Note: the PDK is modified. The flow below ran on IHP SG13G2 with a modified .lib file, in which the cells' delays, pin capacitances and power were randomly rescaled. The results are therefore not those of the original IHP SG13G2. The other PDK files (.lef, .gds, wire RC) are unchanged.

**config.mk**
```make
export PLATFORM = ihp-sg13g2
export DESIGN_NAME = step_detector_flat
export DESIGN_NICKNAME = d
export VERILOG_FILES = /design/src/rtl/pedometer_pkg.sv /design/src/rtl/step_detector_if.sv /design/src/rtl/interval_timer.sv /design/src/rtl/step_detector.sv /design/src/flat_wrapper.sv
export SDC_FILE = /design/constraint.sdc
export NUM_CORES = 1
export LEC_CHECK = 0
export ABC_AREA = 1
export ABC_CLOCK_PERIOD_IN_PS = 9200
export CORE_UTILIZATION = 59
export CTS_CLUSTER_DIAMETER = 60
export DETAILED_ROUTE_END_ITERATION = 8
export DONT_BUFFER_PORTS = 1
export LIB_FILES = /design/modified/sg13g2_stdcell_typ_1p20V_25C.lib
export PLACE_DENSITY = 0.76
export SLEW_MARGIN = 15
export SYNTH_ARGS = -nofsm -noshare
export SYNTH_HDL_FRONTEND = slang
export SYNTH_SLANG_ARGS = --single-unit
export TNS_END_PERCENT = 1
```
**constraint.sdc**
```tcl
create_clock -name clk -period 9.2 [get_ports clk]
set_input_delay 0.46 -clock clk [delete_from_list [all_inputs] [get_ports clk]]
set_output_delay 0.46 -clock clk [all_outputs]
set_load 0.05 [all_outputs]
```
**src/rtl/pedometer_pkg.sv**
```systemverilog
// Shared definitions for the pedometer step-detection path.
// Holds the peak-tracker state encoding, the data/parameter/count widths
// and the register-file address that receives the running step total.
package pedometer_pkg;

    localparam int SAMPLE_W  = 8;   // acceleration magnitude width
    localparam int PARAM_W   = 8;   // thresholds, intervals, run lengths
    localparam int COUNT_W   = 16;  // total confirmed steps
    localparam int WB_ADDR_W = 3;   // weight register file address width

    localparam logic [WB_ADDR_W-1:0] TOTAL_STEPS_ADDR = 3'd6;
    localparam logic [PARAM_W-1:0]   PARAM_MAX        = '1;

    // Peak tracker: IDLE waits for a rise above theta1, HIGH measures the
    // peak width, FALL waits for the valley below theta2.
    typedef enum logic [1:0] {
        IDLE = 2'd0,
        HIGH = 2'd1,
        FALL = 2'd2
    } peak_state_t;

endpackage

```
**src/rtl/step_detector_if.sv**
```systemverilog
// Sample stream in, totalSteps write-back out.
//   sample_valid / sample : one unsigned magnitude per qualified cycle,
//                           no backpressure
//   wb_valid / wb_addr /   : one-cycle write of min(step_count,255) toward
//   wb_data                  the weight register file
// master = sample producer / write-back consumer, slave = step_detector.
interface step_detector_if;
    import pedometer_pkg::*;

    logic                 sample_valid;
    logic [SAMPLE_W-1:0]  sample;
    logic                 wb_valid;
    logic [WB_ADDR_W-1:0] wb_addr;
    logic [SAMPLE_W-1:0]  wb_data;

    modport master (
        output sample_valid, sample,
        input  wb_valid, wb_addr, wb_data
    );

    modport slave (
        input  sample_valid, sample,
        output wb_valid, wb_addr, wb_data
    );

endinterface

```
**src/rtl/interval_timer.sv**
```systemverilog
// Counts valid samples since the last accepted step candidate and flags
// the inter-step timeout.
//   clk, reset : clock and asynchronous active-high reset
//   advance    : a valid sample is consumed this cycle
//   restart    : the current sample is an accepted candidate (count -> 0)
//   clear      : counts are being cleared (count -> 255, "long ago")
//   beta2      : maximum inter-step interval
//   interval   : registered count, excluding the current sample
//   timeout    : this sample pushes the count beyond beta2
module interval_timer
    import pedometer_pkg::*;
(
    input  logic               clk,
    input  logic               reset,
    input  logic               advance,
    input  logic               restart,
    input  logic               clear,
    input  logic [PARAM_W-1:0] beta2,
    output logic [PARAM_W-1:0] interval,
    output logic               timeout
);

    logic [PARAM_W-1:0] interval_d;
    logic [PARAM_W-1:0] interval_q;

    function automatic logic [PARAM_W-1:0] sat_inc(input logic [PARAM_W-1:0] v);
        return (v == PARAM_MAX) ? v : v + PARAM_W'(1);
    endfunction

    always_comb begin
        interval_d = interval_q;
        timeout    = 1'b0;
        if (clear) begin
            interval_d = PARAM_MAX;
        end else if (advance) begin
            if (restart) begin
                interval_d = '0;
            end else begin
                interval_d = sat_inc(interval_q);
                // Level check: once saturated above beta2 this keeps firing,
                // which only re-clears an already-empty run.
                timeout    = (interval_d > beta2);
            end
        end
    end

    always_ff @(posedge clk or posedge reset) begin
        if (reset) begin
            interval_q <= PARAM_MAX;
        end else begin
            interval_q <= interval_d;
        end
    end

    assign interval = interval_q;

endmodule

```
**src/rtl/step_detector.sv**
```systemverilog
// Pedometer step detector.
// Tracks acceleration peaks (rise above theta1 for at least alpha2 samples,
// then fall below theta2), filters candidates by inter-step interval
// (beta1..beta2), and only counts steps once a run of alpha1 regular
// candidates confirms walking; the confirming candidate credits the whole
// run at once. Each change of the total is written back to the weight
// register file.
//   clk, reset     : clock and asynchronous active-high reset
//   bus (slave)    : sample_valid/sample in, wb_valid/wb_addr/wb_data out
//   theta1, theta2 : peak and valley thresholds
//   beta1, beta2   : minimum and maximum inter-step interval (valid samples)
//   alpha1, alpha2 : confirming run length and minimum peak width
//   clear_count    : synchronous clear of count, run and peak tracker
//   step_pulse     : one cycle per accepted candidate that changed the count
//   step_count     : total confirmed steps (saturating)
//   walking        : a confirmed run is active
module step_detector
    import pedometer_pkg::*;
(
    input  logic               clk,
    input  logic               reset,
    step_detector_if.slave     bus,
    input  logic [PARAM_W-1:0] theta1,
    input  logic [PARAM_W-1:0] theta2,
    input  logic [PARAM_W-1:0] beta1,
    input  logic [PARAM_W-1:0] beta2,
    input  logic [PARAM_W-1:0] alpha1,
    input  logic [PARAM_W-1:0] alpha2,
    input  logic               clear_count,
    output logic               step_pulse,
    output logic [COUNT_W-1:0] step_count,
    output logic               walking
);

    peak_state_t          state_d,      state_q;
    logic [PARAM_W-1:0]   width_d,      width_q;
    logic [PARAM_W-1:0]   run_d,        run_q;
    logic [COUNT_W-1:0]   step_count_d, step_count_q;
    logic                 walking_d,    walking_q;
    logic                 step_pulse_d, step_pulse_q;
    logic                 wb_valid_d,   wb_valid_q;
    logic [WB_ADDR_W-1:0] wb_addr_d,    wb_addr_q;
    logic [SAMPLE_W-1:0]  wb_data_d,    wb_data_q;

    logic                 candidate;
    logic                 accept;
    logic                 timeout;
    logic [PARAM_W-1:0]   interval;
    logic [PARAM_W-1:0]   alpha1_eff;

    function automatic logic [PARAM_W-1:0] sat_inc(input logic [PARAM_W-1:0] v);
        return (v == PARAM_MAX) ? v : v + PARAM_W'(1);
    endfunction

    function automatic logic [COUNT_W-1:0] sat_add_count(input logic [COUNT_W-1:0] a,
                                                         input logic [PARAM_W-1:0] b);
        logic [COUNT_W:0] sum;
        sum = {1'b0, a} + {{(COUNT_W + 1 - PARAM_W){1'b0}}, b};
        return sum[COUNT_W] ? {COUNT_W{1'b1}} : sum[COUNT_W-1:0];
    endfunction

    function automatic logic [SAMPLE_W-1:0] clip_wb(input logic [COUNT_W-1:0] v);
        return (v > COUNT_W'(255)) ? {SAMPLE_W{1'b1}} : v[SAMPLE_W-1:0];
    endfunction

    // Peak tracker; every transition is qualified by sample_valid.
    always_comb begin
        state_d   = state_q;
        width_d   = width_q;
        candidate = 1'b0;
        if (bus.sample_valid) begin
            case (state_q)
                IDLE: begin
                    if (bus.sample > theta1) begin
                        state_d = HIGH;
                        width_d = PARAM_W'(1);
                    end
                end
                HIGH: begin
                    if (bus.sample > theta1) begin
                        width_d = sat_inc(width_q);
                    end else if (width_q >= alpha2) begin
                        state_d = FALL;
                    end else begin
                        state_d = IDLE;  // too narrow to be a step
                    end
                end
                FALL: begin
                    if (bus.sample < theta2) begin
                        candidate = 1'b1;
                        state_d   = IDLE;
                    end
                end
                default: state_d = IDLE;
            endcase
        end
        if (clear_count) begin
            state_d = IDLE;
            width_d = '0;
        end
    end

    // A candidate arriving too soon after the previous accepted one is
    // dropped; clear_count overrides any candidate in the same sample.
    assign accept     = candidate && (interval >= beta1) && !clear_count;
    assign alpha1_eff = (alpha1 == '0) ? PARAM_W'(1) : alpha1;

    interval_timer u_interval_timer (
        .clk      (clk),
        .reset    (reset),
        .advance  (bus.sample_valid),
        .restart  (accept),
        .clear    (clear_count),
        .beta2    (beta2),
        .interval (interval),
        .timeout  (timeout)
    );

    // Run tracking and step accounting.
    always_comb begin
        run_d        = run_q;
        walking_d    = walking_q;
        step_count_d = step_count_q;
        if (clear_count) begin
            run_d        = '0;
            walking_d    = 1'b0;
            step_count_d = '0;
        end else if (accept) begin
            // A gap longer than beta2 means this candidate starts a new run.
            if ((interval > beta2) || (run_q == '0)) begin
                run_d = PARAM_W'(1);
            end else begin
                run_d = sat_inc(run_q);
            end
            if (run_d == alpha1_eff) begin
                // Confirmation credits the steps of the whole qualifying run.
                step_count_d = sat_add_count(step_count_q, alpha1_eff);
                walking_d    = 1'b1;
            end else if (run_d > alpha1_eff) begin
                step_count_d = sat_add_count(step_count_q, PARAM_W'(1));
                walking_d    = 1'b1;
            end
        end else if (timeout) begin
            run_d     = '0;
            walking_d = 1'b0;
        end

        // Write-back only on a real count change, so a saturated total
        // stays quiet and a clear never writes.
        step_pulse_d = !clear_count && (step_count_d != step_count_q);
        wb_valid_d   = step_pulse_d;
        wb_addr_d    = step_pulse_d ? TOTAL_STEPS_ADDR : '0;
        wb_data_d    = step_pulse_d ? clip_wb(step_count_d) : '0;
    end

    always_ff @(posedge clk or posedge reset) begin
        if (reset) begin
            state_q      <= IDLE;
            width_q      <= '0;
            run_q        <= '0;
            step_count_q <= '0;
            walking_q    <= 1'b0;
            step_pulse_q <= 1'b0;
            wb_valid_q   <= 1'b0;
            wb_addr_q    <= '0;
            wb_data_q    <= '0;
        end else begin
            state_q      <= state_d;
            width_q      <= width_d;
            run_q        <= run_d;
            step_count_q <= step_count_d;
            walking_q    <= walking_d;
            step_pulse_q <= step_pulse_d;
            wb_valid_q   <= wb_valid_d;
            wb_addr_q    <= wb_addr_d;
            wb_data_q    <= wb_data_d;
        end
    end

    assign step_pulse   = step_pulse_q;
    assign step_count   = step_count_q;
    assign walking      = walking_q;
    assign bus.wb_valid = wb_valid_q;
    assign bus.wb_addr  = wb_addr_q;
    assign bus.wb_data  = wb_data_q;

endmodule

```
**src/flat_wrapper.sv**
```systemverilog
// flat-port wrapper written by rule: the top's interface ports become plain ports
module step_detector_flat import pedometer_pkg::*;
  (clk, reset, theta1, theta2, beta1, beta2, alpha1, alpha2, clear_count, step_pulse, step_count, walking, bus_sample_valid, bus_sample, bus_wb_valid, bus_wb_addr, bus_wb_data);
  step_detector_if bus_i ();
  input  logic clk;
  input  logic reset;
  input  logic [PARAM_W-1:0] theta1;
  input  logic [PARAM_W-1:0] theta2;
  input  logic [PARAM_W-1:0] beta1;
  input  logic [PARAM_W-1:0] beta2;
  input  logic [PARAM_W-1:0] alpha1;
  input  logic [PARAM_W-1:0] alpha2;
  input  logic clear_count;
  output logic step_pulse;
  output logic [COUNT_W-1:0] step_count;
  output logic walking;
  input wire logic [$bits(bus_i.sample_valid)-1:0] bus_sample_valid;
  input wire logic [$bits(bus_i.sample)-1:0] bus_sample;
  output wire logic [$bits(bus_i.wb_valid)-1:0] bus_wb_valid;
  output wire logic [$bits(bus_i.wb_addr)-1:0] bus_wb_addr;
  output wire logic [$bits(bus_i.wb_data)-1:0] bus_wb_data;
  assign bus_i.sample_valid = bus_sample_valid;
  assign bus_i.sample = bus_sample;
  assign bus_wb_valid = bus_i.wb_valid;
  assign bus_wb_addr = bus_i.wb_addr;
  assign bus_wb_data = bus_i.wb_data;
  step_detector u_core (.clk(clk), .reset(reset), .bus(bus_i), .theta1(theta1), .theta2(theta2), .beta1(beta1), .beta2(beta2), .alpha1(alpha1), .alpha2(alpha2), .clear_count(clear_count), .step_pulse(step_pulse), .step_count(step_count), .walking(walking));
endmodule
```
**ihp-sg13g2_excerpts/config.mk**
```make
# From ihp-sg13g2/config.mk (excerpt)
# A value set with ?= is a default, which the design's own settings replace.
export DONT_USE_CELLS += \
sg13g2_lgcp_1 \
sg13g2_sighold \
sg13g2_slgcp_1 \
sg13g2_dfrbp_2
export IO_PLACER_V ?= Metal2
export IO_PLACER_H ?= Metal3
export CORE_MARGIN ?= 17.5
export PLACE_DENSITY ?= 0.65
export MIN_ROUTING_LAYER    ?= Metal2
export MAX_ROUTING_LAYER    ?= Metal5
```
**ihp-sg13g2_excerpts/tech.lef**
```lef
# From ihp-sg13g2/lef/sg13g2_tech.lef (excerpt)
LAYER Metal1
  TYPE ROUTING ;
  DIRECTION HORIZONTAL ;
  PITCH 0.42 ;
  WIDTH 0.16 ;
END Metal1
LAYER Metal2
  TYPE ROUTING ;
  DIRECTION VERTICAL ;
  PITCH 0.48 ;
  WIDTH 0.20 ;
END Metal2
LAYER Metal3
  TYPE ROUTING ;
  DIRECTION HORIZONTAL ;
  PITCH 0.42 ;
  WIDTH 0.20 ;
END Metal3
LAYER Metal4
  TYPE ROUTING ;
  DIRECTION VERTICAL ;
  PITCH 0.48 ;
  WIDTH 0.20 ;
END Metal4
LAYER Metal5
  TYPE ROUTING ;
  DIRECTION HORIZONTAL ;
  PITCH 0.42 ;
  WIDTH 0.20 ;
END Metal5
# From ihp-sg13g2/lef/sg13g2_stdcell.lef (excerpt)
SITE CoreSite
  CLASS CORE ;
  SIZE 0.48 BY 3.78 ;
END CoreSite
```
**ihp-sg13g2_excerpts/setRC.tcl**
```tcl
# From ihp-sg13g2/setRC.tcl (excerpt)
# kohm/um and pF/um, for estimates until the routed wires are extracted.
set_layer_rc -layer Metal2 -resistance 2.53519E-03 -capacitance 1.69121E-04
set_layer_rc -layer Metal3 -resistance 1.54329E-03 -capacitance 1.82832E-04
set_layer_rc -layer Metal4 -resistance 6.31424E-04 -capacitance 1.66454E-04
set_layer_rc -layer Metal5 -resistance 6.84051E-04 -capacitance 8.57431E-05
set_wire_rc -signal -resistance 2.07259E-03 -capacitance 1.73072E-04
set_wire_rc -clock -resistance 2.48603E-03 -capacitance 1.44812E-04
```
**ihp-sg13g2_excerpts/modified/cells.lib**
```liberty
/* Modified .lib (not the original IHP SG13G2 values) */
/* Excerpt of the modified library that the flow read. Cells: for some kinds of gate, the type with
   the most instances after synthesis of the first run. It also covers part of the worst setup path
   after synthesis of the first run. Delay tables are given for some arcs of that path, cut to the
   rows and columns near its slews and loads. The other tables are samples, cut to their first index
   points. Other cells, attributes and tables are omitted. */
/* /design/modified/sg13g2_stdcell_typ_1p20V_25C.lib (modified) */
library (sg13g2_stdcell_typ_1p20V_25C) {
  delay_model : table_lookup;
  capacitive_load_unit (1,pf);
  leakage_power_unit : "1pW";
  time_unit : "1ns";
  voltage_unit : "1V";
  nom_voltage : 1.2;
  power_lut_template (POWER_7x7ds1) {
    variable_1 : input_transition_time;
    variable_2 : total_output_net_capacitance;
  }
  lu_table_template (TIMING_DELAY_7x7ds1) {
    variable_1 : input_net_transition;
    variable_2 : total_output_net_capacitance;
  }
  power_lut_template (passive_POWER_7x1ds1) {
    variable_1 : input_transition_time;
  }
  cell (sg13g2_a21oi_1) {
    area : 9.072;
    cell_leakage_power : 112.187;
    pin (Y) {
      direction : "output";
      function : "!((A1*A2)+B1)";
    }
    pin (A1) {
      direction : "input";
      capacitance : 0.00310434;
    }
    pin (A2) {
      direction : "input";
      capacitance : 0.00314097;
    }
    pin (B1) {
      direction : "input";
      capacitance : 0.00296464;
    }
  }
  cell (sg13g2_a21oi_2) {
    area : 14.5152;
    pin (Y) {
      direction : "output";
      function : "!((A1*A2)+B1)";
      timing () {
        related_pin : "A2";
        timing_sense : negative_unate;
        timing_type : combinational;
        cell_rise (TIMING_DELAY_7x7ds1) {
          index_1 ("0.0966, 0.174");
          index_2 ("0.001, 0.0468");
          values ( \
            "0.0809051, 0.225422", \
            "0.0973712, 0.254092" \
          );
        }
      }
    }
    pin (A1) {
      direction : "input";
      capacitance : 0.00598743;
    }
    pin (A2) {
      direction : "input";
      capacitance : 0.00626269;
    }
    pin (B1) {
      direction : "input";
      capacitance : 0.00580931;
    }
  }
  cell (sg13g2_and2_1) {
    area : 9.072;
    cell_leakage_power : 151.371;
    pin (X) {
      direction : "output";
      function : "(A*B)";
      timing () {
        related_pin : "A";
        timing_sense : positive_unate;
        timing_type : combinational;
        cell_rise (TIMING_DELAY_7x7ds1) {
          index_1 ("0.0186, 0.0966");
          index_2 ("0.001, 0.0234, 0.039");
          values ( \
            "0.0563529, 0.11482, 0.151967", \
            "0.0837141, 0.143008, 0.180091" \
          );
        }
      }
    }
    pin (A) {
      direction : "input";
      capacitance : 0.0022883;
    }
    pin (B) {
      direction : "input";
      capacitance : 0.00228251;
    }
  }
  cell (sg13g2_buf_1) {
    area : 7.2576;
    cell_leakage_power : 80.5314;
    pin (X) {
      direction : "output";
      function : "A";
    }
    pin (A) {
      direction : "input";
      capacitance : 0.00192388;
    }
  }
  cell (sg13g2_buf_2) {
    area : 9.072;
    pin (X) {
      direction : "output";
      function : "A";
      timing () {
        related_pin : "A";
        timing_sense : positive_unate;
        timing_type : combinational;
        cell_rise (TIMING_DELAY_7x7ds1) {
          index_1 ("0.0186, 0.0966");
          index_2 ("0.001, 0.0468");
          values ( \
            "0.0482187, 0.108534", \
            "0.0804172, 0.141662" \
          );
        }
      }
    }
    pin (A) {
      direction : "input";
      capacitance : 0.00222637;
    }
  }
  cell (sg13g2_dfrbpq_1) {
    area : 48.9888;
    cell_leakage_power : 280.784;
    pin (Q) {
      direction : "output";
      function : "IQ";
      timing () {
        related_pin : "CLK";
        timing_sense : non_unate;
        timing_type : rising_edge;
        cell_rise (TIMING_DELAY_7x7ds1) {
          index_1 ("0.0186, 0.0966, 0.174");
          index_2 ("0.001, 0.0234");
          values ( \
            "0.143807, 0.203832", \
            "0.178372, 0.238926", \
            "0.201988, 0.26243" \
          );
        }
      }
    }
    pin (CLK) {
      direction : "input";
      capacitance : 0.00249271;
      internal_power () {
        rise_power (passive_POWER_7x1ds1) {
          index_1 ("0.0186, 0.0966");
          values ( \
            "0.0174539, 0.0168436" \
          );
        }
      }
    }
    pin (D) {
      direction : "input";
      capacitance : 0.00127766;
    }
    pin (RESET_B) {
      direction : "input";
      capacitance : 0.00457799;
    }
    ff (IQ,IQN) {
      clear : "RESET_B'";
      clocked_on : "CLK";
      next_state : "D";
    }
  }
  cell (sg13g2_inv_1) {
    area : 5.4432;
    cell_leakage_power : 37.1719;
    pin (Y) {
      direction : "output";
      function : "!(A)";
      timing () {
        related_pin : "A";
        timing_sense : negative_unate;
        timing_type : combinational;
        cell_rise (TIMING_DELAY_7x7ds1) {
          index_1 ("0.0966, 0.174, 0.3294");
          index_2 ("0.001, 0.0234, 0.039");
          values ( \
            "0.0454101, 0.145212, 0.19647", \
            "0.0563836, 0.183574, 0.24081", \
            "0.070053, 0.242919, 0.315112" \
          );
        }
      }
      internal_power () {
        related_pin : "A";
        rise_power (POWER_7x7ds1) {
          index_1 ("0.0186, 0.0966");
          index_2 ("0.001, 0.0234, 0.039");
          values ( \
            "0.00154874, 0.00199158, 0.00198549", \
            "0.00154828, 0.00174507, 0.00182326" \
          );
        }
      }
    }
    pin (A) {
      direction : "input";
      capacitance : 0.00260938;
    }
  }
  cell (sg13g2_mux2_1) {
    area : 18.144;
    cell_leakage_power : 189.681;
    pin (X) {
      direction : "output";
      function : "(!S*A0)+(S*A1)";
      timing () {
        related_pin : "A0";
        timing_sense : positive_unate;
        timing_type : combinational;
        cell_rise (TIMING_DELAY_7x7ds1) {
          index_1 ("0.0186, 0.0966, 0.174");
          index_2 ("0.001, 0.0234, 0.039");
          values ( \
            "0.0886492, 0.167891, 0.2177", \
            "0.128499, 0.208114, 0.258031", \
            "0.155616, 0.236233, 0.286311" \
          );
        }
      }
    }
    pin (A0) {
      direction : "input";
      capacitance : 0.00244688;
    }
    pin (A1) {
      direction : "input";
      capacitance : 0.00253846;
    }
    pin (S) {
      direction : "input";
      capacitance : 0.00444427;
    }
  }
  cell (sg13g2_nand2_1) {
    area : 7.2576;
    cell_leakage_power : 60.1217;
    pin (Y) {
      direction : "output";
      function : "!(A*B)";
      timing () {
        related_pin : "B";
        timing_sense : negative_unate;
        timing_type : combinational;
        cell_fall (TIMING_DELAY_7x7ds1) {
          index_1 ("0.0186, 0.0966, 0.174, 0.3294");
          index_2 ("0.001, 0.0234, 0.039");
          values ( \
            "0.04032, 0.147401, 0.220638", \
            "0.0686486, 0.189819, 0.263957", \
            "0.0850669, 0.225813, 0.303602", \
            "0.106183, 0.284724, 0.372248" \
          );
        }
      }
    }
    pin (A) {
      direction : "input";
      capacitance : 0.0034054;
    }
    pin (B) {
      direction : "input";
      capacitance : 0.00351418;
    }
  }
  cell (sg13g2_nor2_1) {
    area : 7.2576;
    cell_leakage_power : 77.1189;
    pin (Y) {
      direction : "output";
      function : "!(A+B)";
      internal_power () {
        related_pin : "B";
        rise_power (POWER_7x7ds1) {
          index_1 ("0.0186, 0.0966, 0.174");
          index_2 ("0.001, 0.0234");
          values ( \
            "0.00319907, 0.00379743", \
            "0.00307961, 0.00343467", \
            "0.00330029, 0.003403" \
          );
        }
      }
    }
    pin (A) {
      direction : "input";
      capacitance : 0.00316231;
    }
    pin (B) {
      direction : "input";
      capacitance : 0.00303582;
    }
  }
  cell (sg13g2_nor2b_1) {
    area : 9.072;
    pin (Y) {
      direction : "output";
      function : "!(A+!B_N)";
      timing () {
        related_pin : "A";
        timing_sense : negative_unate;
        timing_type : combinational;
        cell_rise (TIMING_DELAY_7x7ds1) {
          index_1 ("0.0186, 0.0966");
          index_2 ("0.001, 0.0234, 0.039");
          values ( \
            "0.0377945, 0.179854, 0.276334", \
            "0.0623319, 0.217595, 0.314198" \
          );
        }
      }
    }
    pin (A) {
      direction : "input";
      capacitance : 0.00304042;
    }
    pin (B_N) {
      direction : "input";
      capacitance : 0.00235657;
    }
  }
  cell (sg13g2_o21ai_1) {
    area : 9.072;
    cell_leakage_power : 105.111;
    pin (Y) {
      direction : "output";
      function : "!((A1+A2)*B1)";
      timing () {
        related_pin : "A1";
        timing_sense : negative_unate;
        timing_type : combinational;
        cell_rise (TIMING_DELAY_7x7ds1) {
          index_1 ("0.0186, 0.0966");
          index_2 ("0.001, 0.0234");
          values ( \
            "0.0882308, 0.295188", \
            "0.12586, 0.337962" \
          );
        }
      }
    }
    pin (A1) {
      direction : "input";
      capacitance : 0.00323669;
    }
    pin (A2) {
      direction : "input";
      capacitance : 0.00320698;
    }
    pin (B1) {
      direction : "input";
      capacitance : 0.00308124;
    }
  }
  cell (sg13g2_tielo) {
    area : 7.2576;
    cell_leakage_power : 47.4354;
    pin (L_LO) {
      direction : "output";
      function : "0";
    }
  }
  cell (sg13g2_xnor2_1) {
    area : 14.5152;
    cell_leakage_power : 167.5;
    pin (Y) {
      direction : "output";
      function : "!(A^B)";
      timing () {
        related_pin : "A";
        timing_sense : non_unate;
        timing_type : combinational;
        cell_rise (TIMING_DELAY_7x7ds1) {
          index_1 ("0.0186, 0.0966");
          index_2 ("0.001, 0.0234");
          values ( \
            "0.0826821, 0.283351", \
            "0.124545, 0.332246" \
          );
        }
      }
    }
    pin (A) {
      direction : "input";
      capacitance : 0.00511583;
    }
    pin (B) {
      direction : "input";
      capacitance : 0.00463036;
    }
  }
}
```
(results with the modified .lib)
The excerpt's cells in the synthesized netlist of the first run
Cells by type: nor2_1 (number 188, total area 1364.4 um^2); inv_1 (number 135, total area 734.8 um^2); nand2_1 (number 84, total area 609.6 um^2); a21oi_1 (number 74, total area 671.3 um^2); dfrbpq_1 (number 52, total area 2547.4 um^2); buf_1 (number 35, total area 254.0 um^2); o21ai_1 (number 31, total area 281.2 um^2); nor2b_1 (number 21, total area 190.5 um^2); and2_1 (number 14, total area 127.0 um^2); xnor2_1 (number 11, total area 159.7 um^2); a21oi_2 (number 5, total area 72.6 um^2); mux2_1 (number 1, total area 18.1 um^2); buf_2 (number 1, total area 9.1 um^2); tielo (number 1, total area 7.3 um^2); types not in the excerpt (17) (number 154, total area 1632.5 um^2); all cells (number 807, total area 8679.6 um^2).

Slew, load and delay along the worst setup path after synthesis of the first run
OpenSTA, ideal clock, no wires.

Path type: input-to-reg. Arrival at the input port: 0.4600 ns.

Arcs: nor2_1 (arc B to Y, transitions rise to fall, slew at the input 0.0000 ns, output load 0.0032 pF, cell delay 0.0229 ns); nor2_1 (arc A to Y, transitions fall to rise, slew at the input 0.0339 ns, output load 0.0104 pF, cell delay 0.1096 ns); nand2_1 (arc B to Y, transitions rise to fall, slew at the input 0.1124 ns, output load 0.0032 pF, cell delay 0.0842 ns); nor2_1 (arc A to Y, transitions fall to rise, slew at the input 0.0476 ns, output load 0.0060 pF, cell delay 0.0865 ns); nor2b_1 (arc B_N to Y, transitions rise to rise, slew at the input 0.0768 ns, output load 0.0031 pF, cell delay 0.1170 ns); nor2_1 (arc B to Y, transitions rise to fall, slew at the input 0.0493 ns, output load 0.0030 pF, cell delay 0.0382 ns); nor2b_1 (arc A to Y, transitions fall to rise, slew at the input 0.0261 ns, output load 0.0023 pF, cell delay 0.0482 ns); buf_2 (arc A to X, transitions rise to rise, slew at the input 0.0421 ns, output load 0.0394 pF, cell delay 0.1087 ns); nor3_1 (arc C to Y, transitions rise to fall, slew at the input 0.0773 ns, output load 0.0055 pF, cell delay 0.0589 ns); inv_1 (arc A to Y, transitions fall to rise, slew at the input 0.1019 ns, output load 0.0064 pF, cell delay 0.0708 ns); nor2_1 (arc B to Y, transitions rise to fall, slew at the input 0.0569 ns, output load 0.0032 pF, cell delay 0.0413 ns); nor2_1 (arc A to Y, transitions fall to rise, slew at the input 0.0269 ns, output load 0.0071 pF, cell delay 0.0860 ns); [... 5 more ...]; nor3_2 (arc C to Y, transitions fall to rise, slew at the input 0.0301 ns, output load 0.0139 pF, cell delay 0.1161 ns); nand3_1 (arc A to Y, transitions rise to fall, slew at the input 0.1336 ns, output load 0.0183 pF, cell delay 0.2279 ns); nor3_2 (arc C to Y, transitions fall to rise, slew at the input 0.2091 ns, output load 0.0246 pF, cell delay 0.2257 ns); nor2_2 (arc B to Y, transitions rise to fall, slew at the input 0.2215 ns, output load 0.0388 pF, cell delay 0.1663 ns); a21oi_2 (arc A2 to Y, transitions fall to rise, slew at the input 0.1170 ns, output load 0.0096 pF, cell delay 0.1129 ns); nor3_1 (arc C to Y, transitions rise to fall, slew at the input 0.0756 ns, output load 0.0057 pF, cell delay 0.0587 ns); nor2_2 (arc B to Y, transitions fall to rise, slew at the input 0.0581 ns, output load 0.0034 pF, cell delay 0.0532 ns); nand2_1 (arc A to Y, transitions rise to fall, slew at the input 0.0428 ns, output load 0.0032 pF, cell delay 0.0540 ns); nor2_1 (arc A to Y, transitions fall to rise, slew at the input 0.0406 ns, output load 0.0034 pF, cell delay 0.0676 ns); nand2_1 (arc A to Y, transitions rise to fall, slew at the input 0.0545 ns, output load 0.0061 pF, cell delay 0.0735 ns); nor2_2 (arc A to Y, transitions fall to rise, slew at the input 0.0605 ns, output load 0.0279 pF, cell delay 0.1453 ns); nor3_1 (arc C to Y, transitions rise to fall, slew at the input 0.1418 ns, output load 0.0013 pF, cell delay 0.0596 ns).

Arrival time: 3.0570 ns. Data required time: 9.0844 ns. Path slack: 6.0274 ns.

(results with the modified .lib)
==> results of run 1 <==
-- kinds of logic after synthesis --
group,count (synthesis)
compound gates,137
xor+xnor,14
buf+inv,175
flops,52
mux,1
other cells,1
simple gates,427
-- how the worst min path moves through the flow --
stage                           start                    to  slack, ns  depth (start not counted)
floorplan           u_core.width_q[7]     u_core.width_q[7]       0.27                          2
global placement    u_core.width_q[7]     u_core.width_q[7]       0.29                          2
detailed placement  u_core.width_q[7]     u_core.width_q[7]       0.31                          2
CTS                 u_core.width_q[7]     u_core.width_q[7]       0.32                          2
global route              clear_count  u_core.step_count[2]       0.33                          1
finish              u_core.width_q[7]     u_core.width_q[7]       0.32                          2
-- layer usage --
metal	up-vias	global-route usage (%)
Metal5	-	0
Metal4	4	0.4668
Metal3	205	15.50
Metal2	2252	26.10
Metal1	2574	-
-- registers in the layout, summed over array words and instances, names as in the netlist --
signal,flops
u_core.bus.wb_addr,1
u_core.bus.wb_data,8
u_core.run_q,8
u_core.state_q,2
u_core.step_count,16
u_core.u_interval_timer.interval,8
u_core.walking,1
u_core.width_q,8
-- power by group --
| part | switching, W | internal (W) |
|---|---|---|
| registers | 0.0000178 | 0.000524 |
| clock network | 0.0000482 | 0.0000375 |
| logic | 0.0000957 | 0.0000729 |
-- worst max-delay path, cell delays in order, from the launching register on --
cell and delay (ns):
dfrbpq_1 0.21, nand3_1 0.20, nor2_2 0.14, nand3_1 0.21, nor3_2 0.23, nor2_1 0.12
nor4_1 0.28, nor2_2 0.09, nand2_2 0.06, nor2_1 0.05, nand2_1 0.12, inv_2 0.09
buf_1 0.14, nor3_2 0.20, nand3_1 0.30, nor3_2 0.28, nor2_2 0.21, inv_2 0.07
a21oi_1 0.04, nor2b_1 0.13, nor3_1 0.11, nor2_1 0.07, and2_1 0.09, nand2_2 0.06
nor2_2 0.06, buf_1 0.15, nor3_1 0.07
-- cells in the final DEF (no fill, tap or decap), types with 9 or more instances in the layout --
cell and n:
buf_1 21, nor2_1 188, nand2_1 84, a21oi_1 74, o21ai_1 31, a22oi_1 12, buf_4 9, nor3_1 66
nor2_2 11, inv_1 139, nor2b_1 21, dfrbpq_1 52, nand3_1 16, xnor2_1 11, and2_1 14
-- metrics by stage --
stage	cell area (µm²)	setup slack, ns	total power (W)
floorplan	8680	6.027	0.0006876
detailed placement	8531	5.252	0.0007138
finish	8684	5.304	0.0007959
CTS	8684	5.374	0.0007970
global placement	8531	5.453	0.0007100
global route	8684	4.838	0.0008277
-- cell type report --
cell class	count	area, µm²
clock buffers	9	130.6
clock inverters	4	21.77
fillers	831	5490
inverters	137	749.3
multi-input cells	579	5075
flip-flops and latches	52	2547
tie cells	1	7.258
repair buffers	21	152.4
==> flow_summary.ini, run 1 <==
[sta]
slew_headroom_pct = 69.13
hold_viol = 0
rsz0062_at_grt = false
clock_skew_ns = 0.01069
fin_tns_setup_ns = 0
timing.fmax_ghz = 0.2566
holdWs_ns = 0.3164
tightestPinTransition_ns = 0.7742
post-route-period-util_pct = 42.35
setup_violations = 0
timing.final.crit_period_ns = 3.896
slew_viol_final = 0
drv_fanout = 0

[pwr]
leakage_nw = 293.6
powerDensity_nw_per_um2 = 91.66
irDropWorstVdd_mv = 1.826

[floorplanning]
pin_count = 90
tap-cell-count = 0
rows = 31
die_h_um = 156.3
core_area_um2 = 14170
die_x_um = 156.3
die-area_um2 = 24430
initial_core_util_pct = 61.24

[synth]
synth_nets = 867
post-synth-top-count-cell = nor2_1
yosysTopAreaCell = dfrbpq_1
syn_area_um2 = 8680
yosysSeqAreaShare_pct = 29.35
synth_compound_area_share_pct = 15.65
muxShareOfSynthArea_pct = 0.2090
synth_top_cell_area_share_pct = 29.35
synth_commonest_cells = nor2_1, inv_1, nand2_1
ys_top_cells_by_area = dfrbpq_1, nor2_1, inv_1
avgSynthCellArea_um2 = 10.76
yosys.cell_types.count = 31
ys_ff_latch = 52
synth_comb_area_leader = simple AND/OR/NAND/NOR gates
ys.warnings.count = 1
synthXorXnorAreaFrac_pct = 2.341
ys.flop_type = dfrbpq_1
syn_inst = 807
synth-simple-area-share_pct = 40.26

[layout]
final_nets = 861
diodes = 0
drive_gt1_share_pct = 4.732
final_util_pct = 61.26
fin_cells = 803
syn_to_final_growth_pct = 0.04182

[worst_setup_path]
required_ns = 9.28
cp_max_fo = 8
endpoint = u_core.bus.wb_data[4]
r2r-end = u_core.bus.wb_data[4]
worstPathArrival_ns = 3.97
cp-start-kind = register
regToRegStartpoint = u_core.run_q[0]
crit_type = register to register
r2r.worst_path.cells = 26
regToRegSetupSlack_ns = 5.30
cp-end-kind = register
crit_start = u_core.run_q[0]

[routing]
ant_nets = 0
wirelength_um = 18260
vias = 5035
vias_per_cell = 6.270
wl_metal4_um = 1169
dr_wl_metal3_um = 7756
dr.pass1.iters = 5
routedLengthmetal2_um = 9325
dr.max_layer_used = Metal5
drcViolationCount = 0
wl_per_cell_um = 22.73
drtIter0Drc = 395

[clocking]
cts_buffers = 9
cts.repair.resized = 0
cts_hold_buf = 0
postCtsSetupBuffers = 0
clock_latency_ns = 0.20
cts_max_path_buffers = 2
clkTransAtPathRegs_ns = 0.04
cts_tree = done
cts-root-buf = buf_4
htreeDepth = 3
cts_sinks = 52

[placed_design]
post-place-cells = 790
portBuffers = 0
place.gp.congestion = 0.5288
dp_hpwl_um = 15260

[job]
drv_cap = 0

[grt]
grt_overflow = 0
grt_first_pass_wirelength_um = 29330
antenna_found_initial = 0
grt_util_all_layers_pct = 10.21
grt_max_degree = 24
first_global_vias = 4747

[run_status]
outcome = completed

[worst_hold_path]
hold_path_class = register to register
No activity file was read; power rests on OpenSTA's default activity.
==> run 2: changes to the inputs <==
Settings changed: ABC_CLOCK_PERIOD_IN_PS 9200 to 3800.
Clock period 9.2 ns to 3.8 ns, I/O delays scaled along.
(results with the modified .lib)
==> flow_summary.ini, run 2 (synthesis gave the netlist of run 1 again) <==
[run_status]
outcome = completed

[grt]
grt_first_pass_wirelength_um = 29600
first_global_vias = 4749
grt_util_all_layers_pct = 10.30
antenna_found_initial = 0
grt_overflow = 0
grt_max_degree = 24

[layout]
final_common_cell = nor2_1
drive_gt1_share_pct = 5.141
final_util_pct = 62.12
syn_to_final_growth_pct = 1.442
final_cell_mix = nor2_1, inv_1, nand2_1, a21oi_1, nor3_1
diodes = 0
final_nets = 875
multiInputGateArea_um2 = 5093
seq_area_um2 = 2547
fin_cells = 817
largest_reg_flops = 16
fillers = 822

[clocking]
cts_buffers = 9
clock_latency_ns = 0.19
cts_max_path_buffers = 2
cts_sinks = 52
cts_hold_buf = 0
clkTransAtPathRegs_ns = 0.04
htreeDepth = 3
cts_tree = done
cts-root-buf = buf_4

[worst_setup_path]
cp_max_fo = 8
cp-end-kind = register
crit_type = register to register
required_ns = 3.88
worstPathArrival_ns = 3.57
cp-start-kind = register

[sta]
holdWs_ns = 0.06174
timing.fmax_ghz = 0.2863
post-route-period-util_pct = 91.90
hold_viol = 0
slew_headroom_pct = 69.72
setup_violations = 0
tightestPinTransition_ns = 0.7592
fin_tns_setup_ns = 0
slew_viol_final = 0
drv_fanout = 0
timing.final.crit_period_ns = 3.492
clock_skew_ns = 0.01165

[placed_design]
post-place-cells = 797
dp_hpwl_um = 15180
portBuffers = 0
place.gp.congestion = 0.5481

[pwr]
clock_power_share_pct = 10.7
irDropWorstVdd_mv = 7.359
leakage_nw = 289.2
p_seq_share_pct = 67.8
switching_share_pct = 20.28
powerDensity_nw_per_um2 = 218.8
p_comb_share_pct = 21.4
p_int_w = 0.001535
switchingPower_w = 0.0003906

[routing]
dr.pass1.iters = 4
vias = 5070
drcViolationCount = 0
ant_nets = 0
drtIter0Drc = 332
wl_per_cell_um = 22.48
wirelength_um = 18360
vias_per_cell = 6.206

[floorplanning]
die_h_um = 156.3
pin_count = 90
core_area_um2 = 14170
tap-cell-count = 0
die_x_um = 156.3
die-area_um2 = 24430
initial_core_util_pct = 61.24
rows = 31

[worst_hold_path]
hold_path_class = primary input to register

[job]
drv_cap = 0
run 2: final timing paths:
| path | start | endpoint | slack (ns) | cells after the start |
|---|---|---|---|---|
| max in group asynchronous | reset | u_core.run_q[6] | 3.02 | 4 |
| min in group asynchronous | reset | u_core.width_q[6] | 0.25 | 1 |
| hold reg to reg | u_core.width_q[7] | u_core.width_q[7] | 0.31 | 2 |
| setup / recovery | u_core.run_q[0] | u_core.bus.wb_data[7] | 0.31 | 25 |
| hold / removal | clear_count | u_core.bus.wb_data[6] | 0.06 | 1 |
| setup reg to reg | u_core.run_q[0] | u_core.bus.wb_data[7] | 0.31 | 25 |
run 2: per-layer routing:
layer | track usage, % | routed length, µm
Metal2 | 27.15 | 10020
Metal3 | 15.12 | 7346
Metal4 | 0.2987 | 949
Metal5 | 0 | 50
run 2: critical path, cell delays in order (launching register included):
cell      delay (ns)
dfrbpq_1        0.22
nand3_1         0.21
nor2_2          0.14
nand3_1         0.12
buf_2           0.10
nor3_2          0.19
nor2_1          0.09
nor3_2          0.15
nor2_1          0.08
nor2_2          0.08
nand2_1         0.10
nor2_2          0.10
nor2b_1         0.12
nor2b_1         0.07
nor3_2          0.15
nand3_1         0.19
buf_1           0.12
nor3_1          0.19
nand2_1         0.13
a21oi_1         0.09
a21oi_1         0.10
nor2_1          0.14
nand3_1         0.15
buf_1           0.14
nor3_1          0.14
nor3_1          0.07
run 2: layout make-up:
cell class                      count  area share [%]
Clock buffer                        9           1.484
Clock inverter                      4          0.2473
Inverter                          137           8.510
Multi-Input combinational cell    579           57.84
Sequential cell                    52           28.93
Tie cell                            1         0.08242
Timing Repair Buffer               35           2.905
run 2: power groups by stage:
stage / registers [W] / clock network (W) / logic (W)
2_1_floorplan: 0.00129 / 0 / 0.000371
3_3_place_gp: 0.00132 / 0 / 0.000393
3_5_place_dp: 0.00132 / 0 / 0.000409
4_1_cts: 0.00131 / 0.000213 / 0.000410
5_1_grt: 0.00131 / 0.000231 / 0.000470
6_report: 0.00131 / 0.000207 / 0.000413
run 2: stage by stage:
step | setup WS, ns | total power, W | cell area, µm²
final | 0.3077 | 0.001926 | 8805
after global routing | -0.04881 | 0.002012 | 8805
after CTS | 0.1603 | 0.001930 | 8735
after detailed placement | 0.1922 | 0.001730 | 8582
after global placement | 0.3557 | 0.001712 | 8582
after floorplan | 0.8063 | 0.001665 | 8680
run 2: repair_timing:
item,CTS,global route
resized for setup,0,3
endpoints found under the setup margin,0,9
setup buffers,0,7
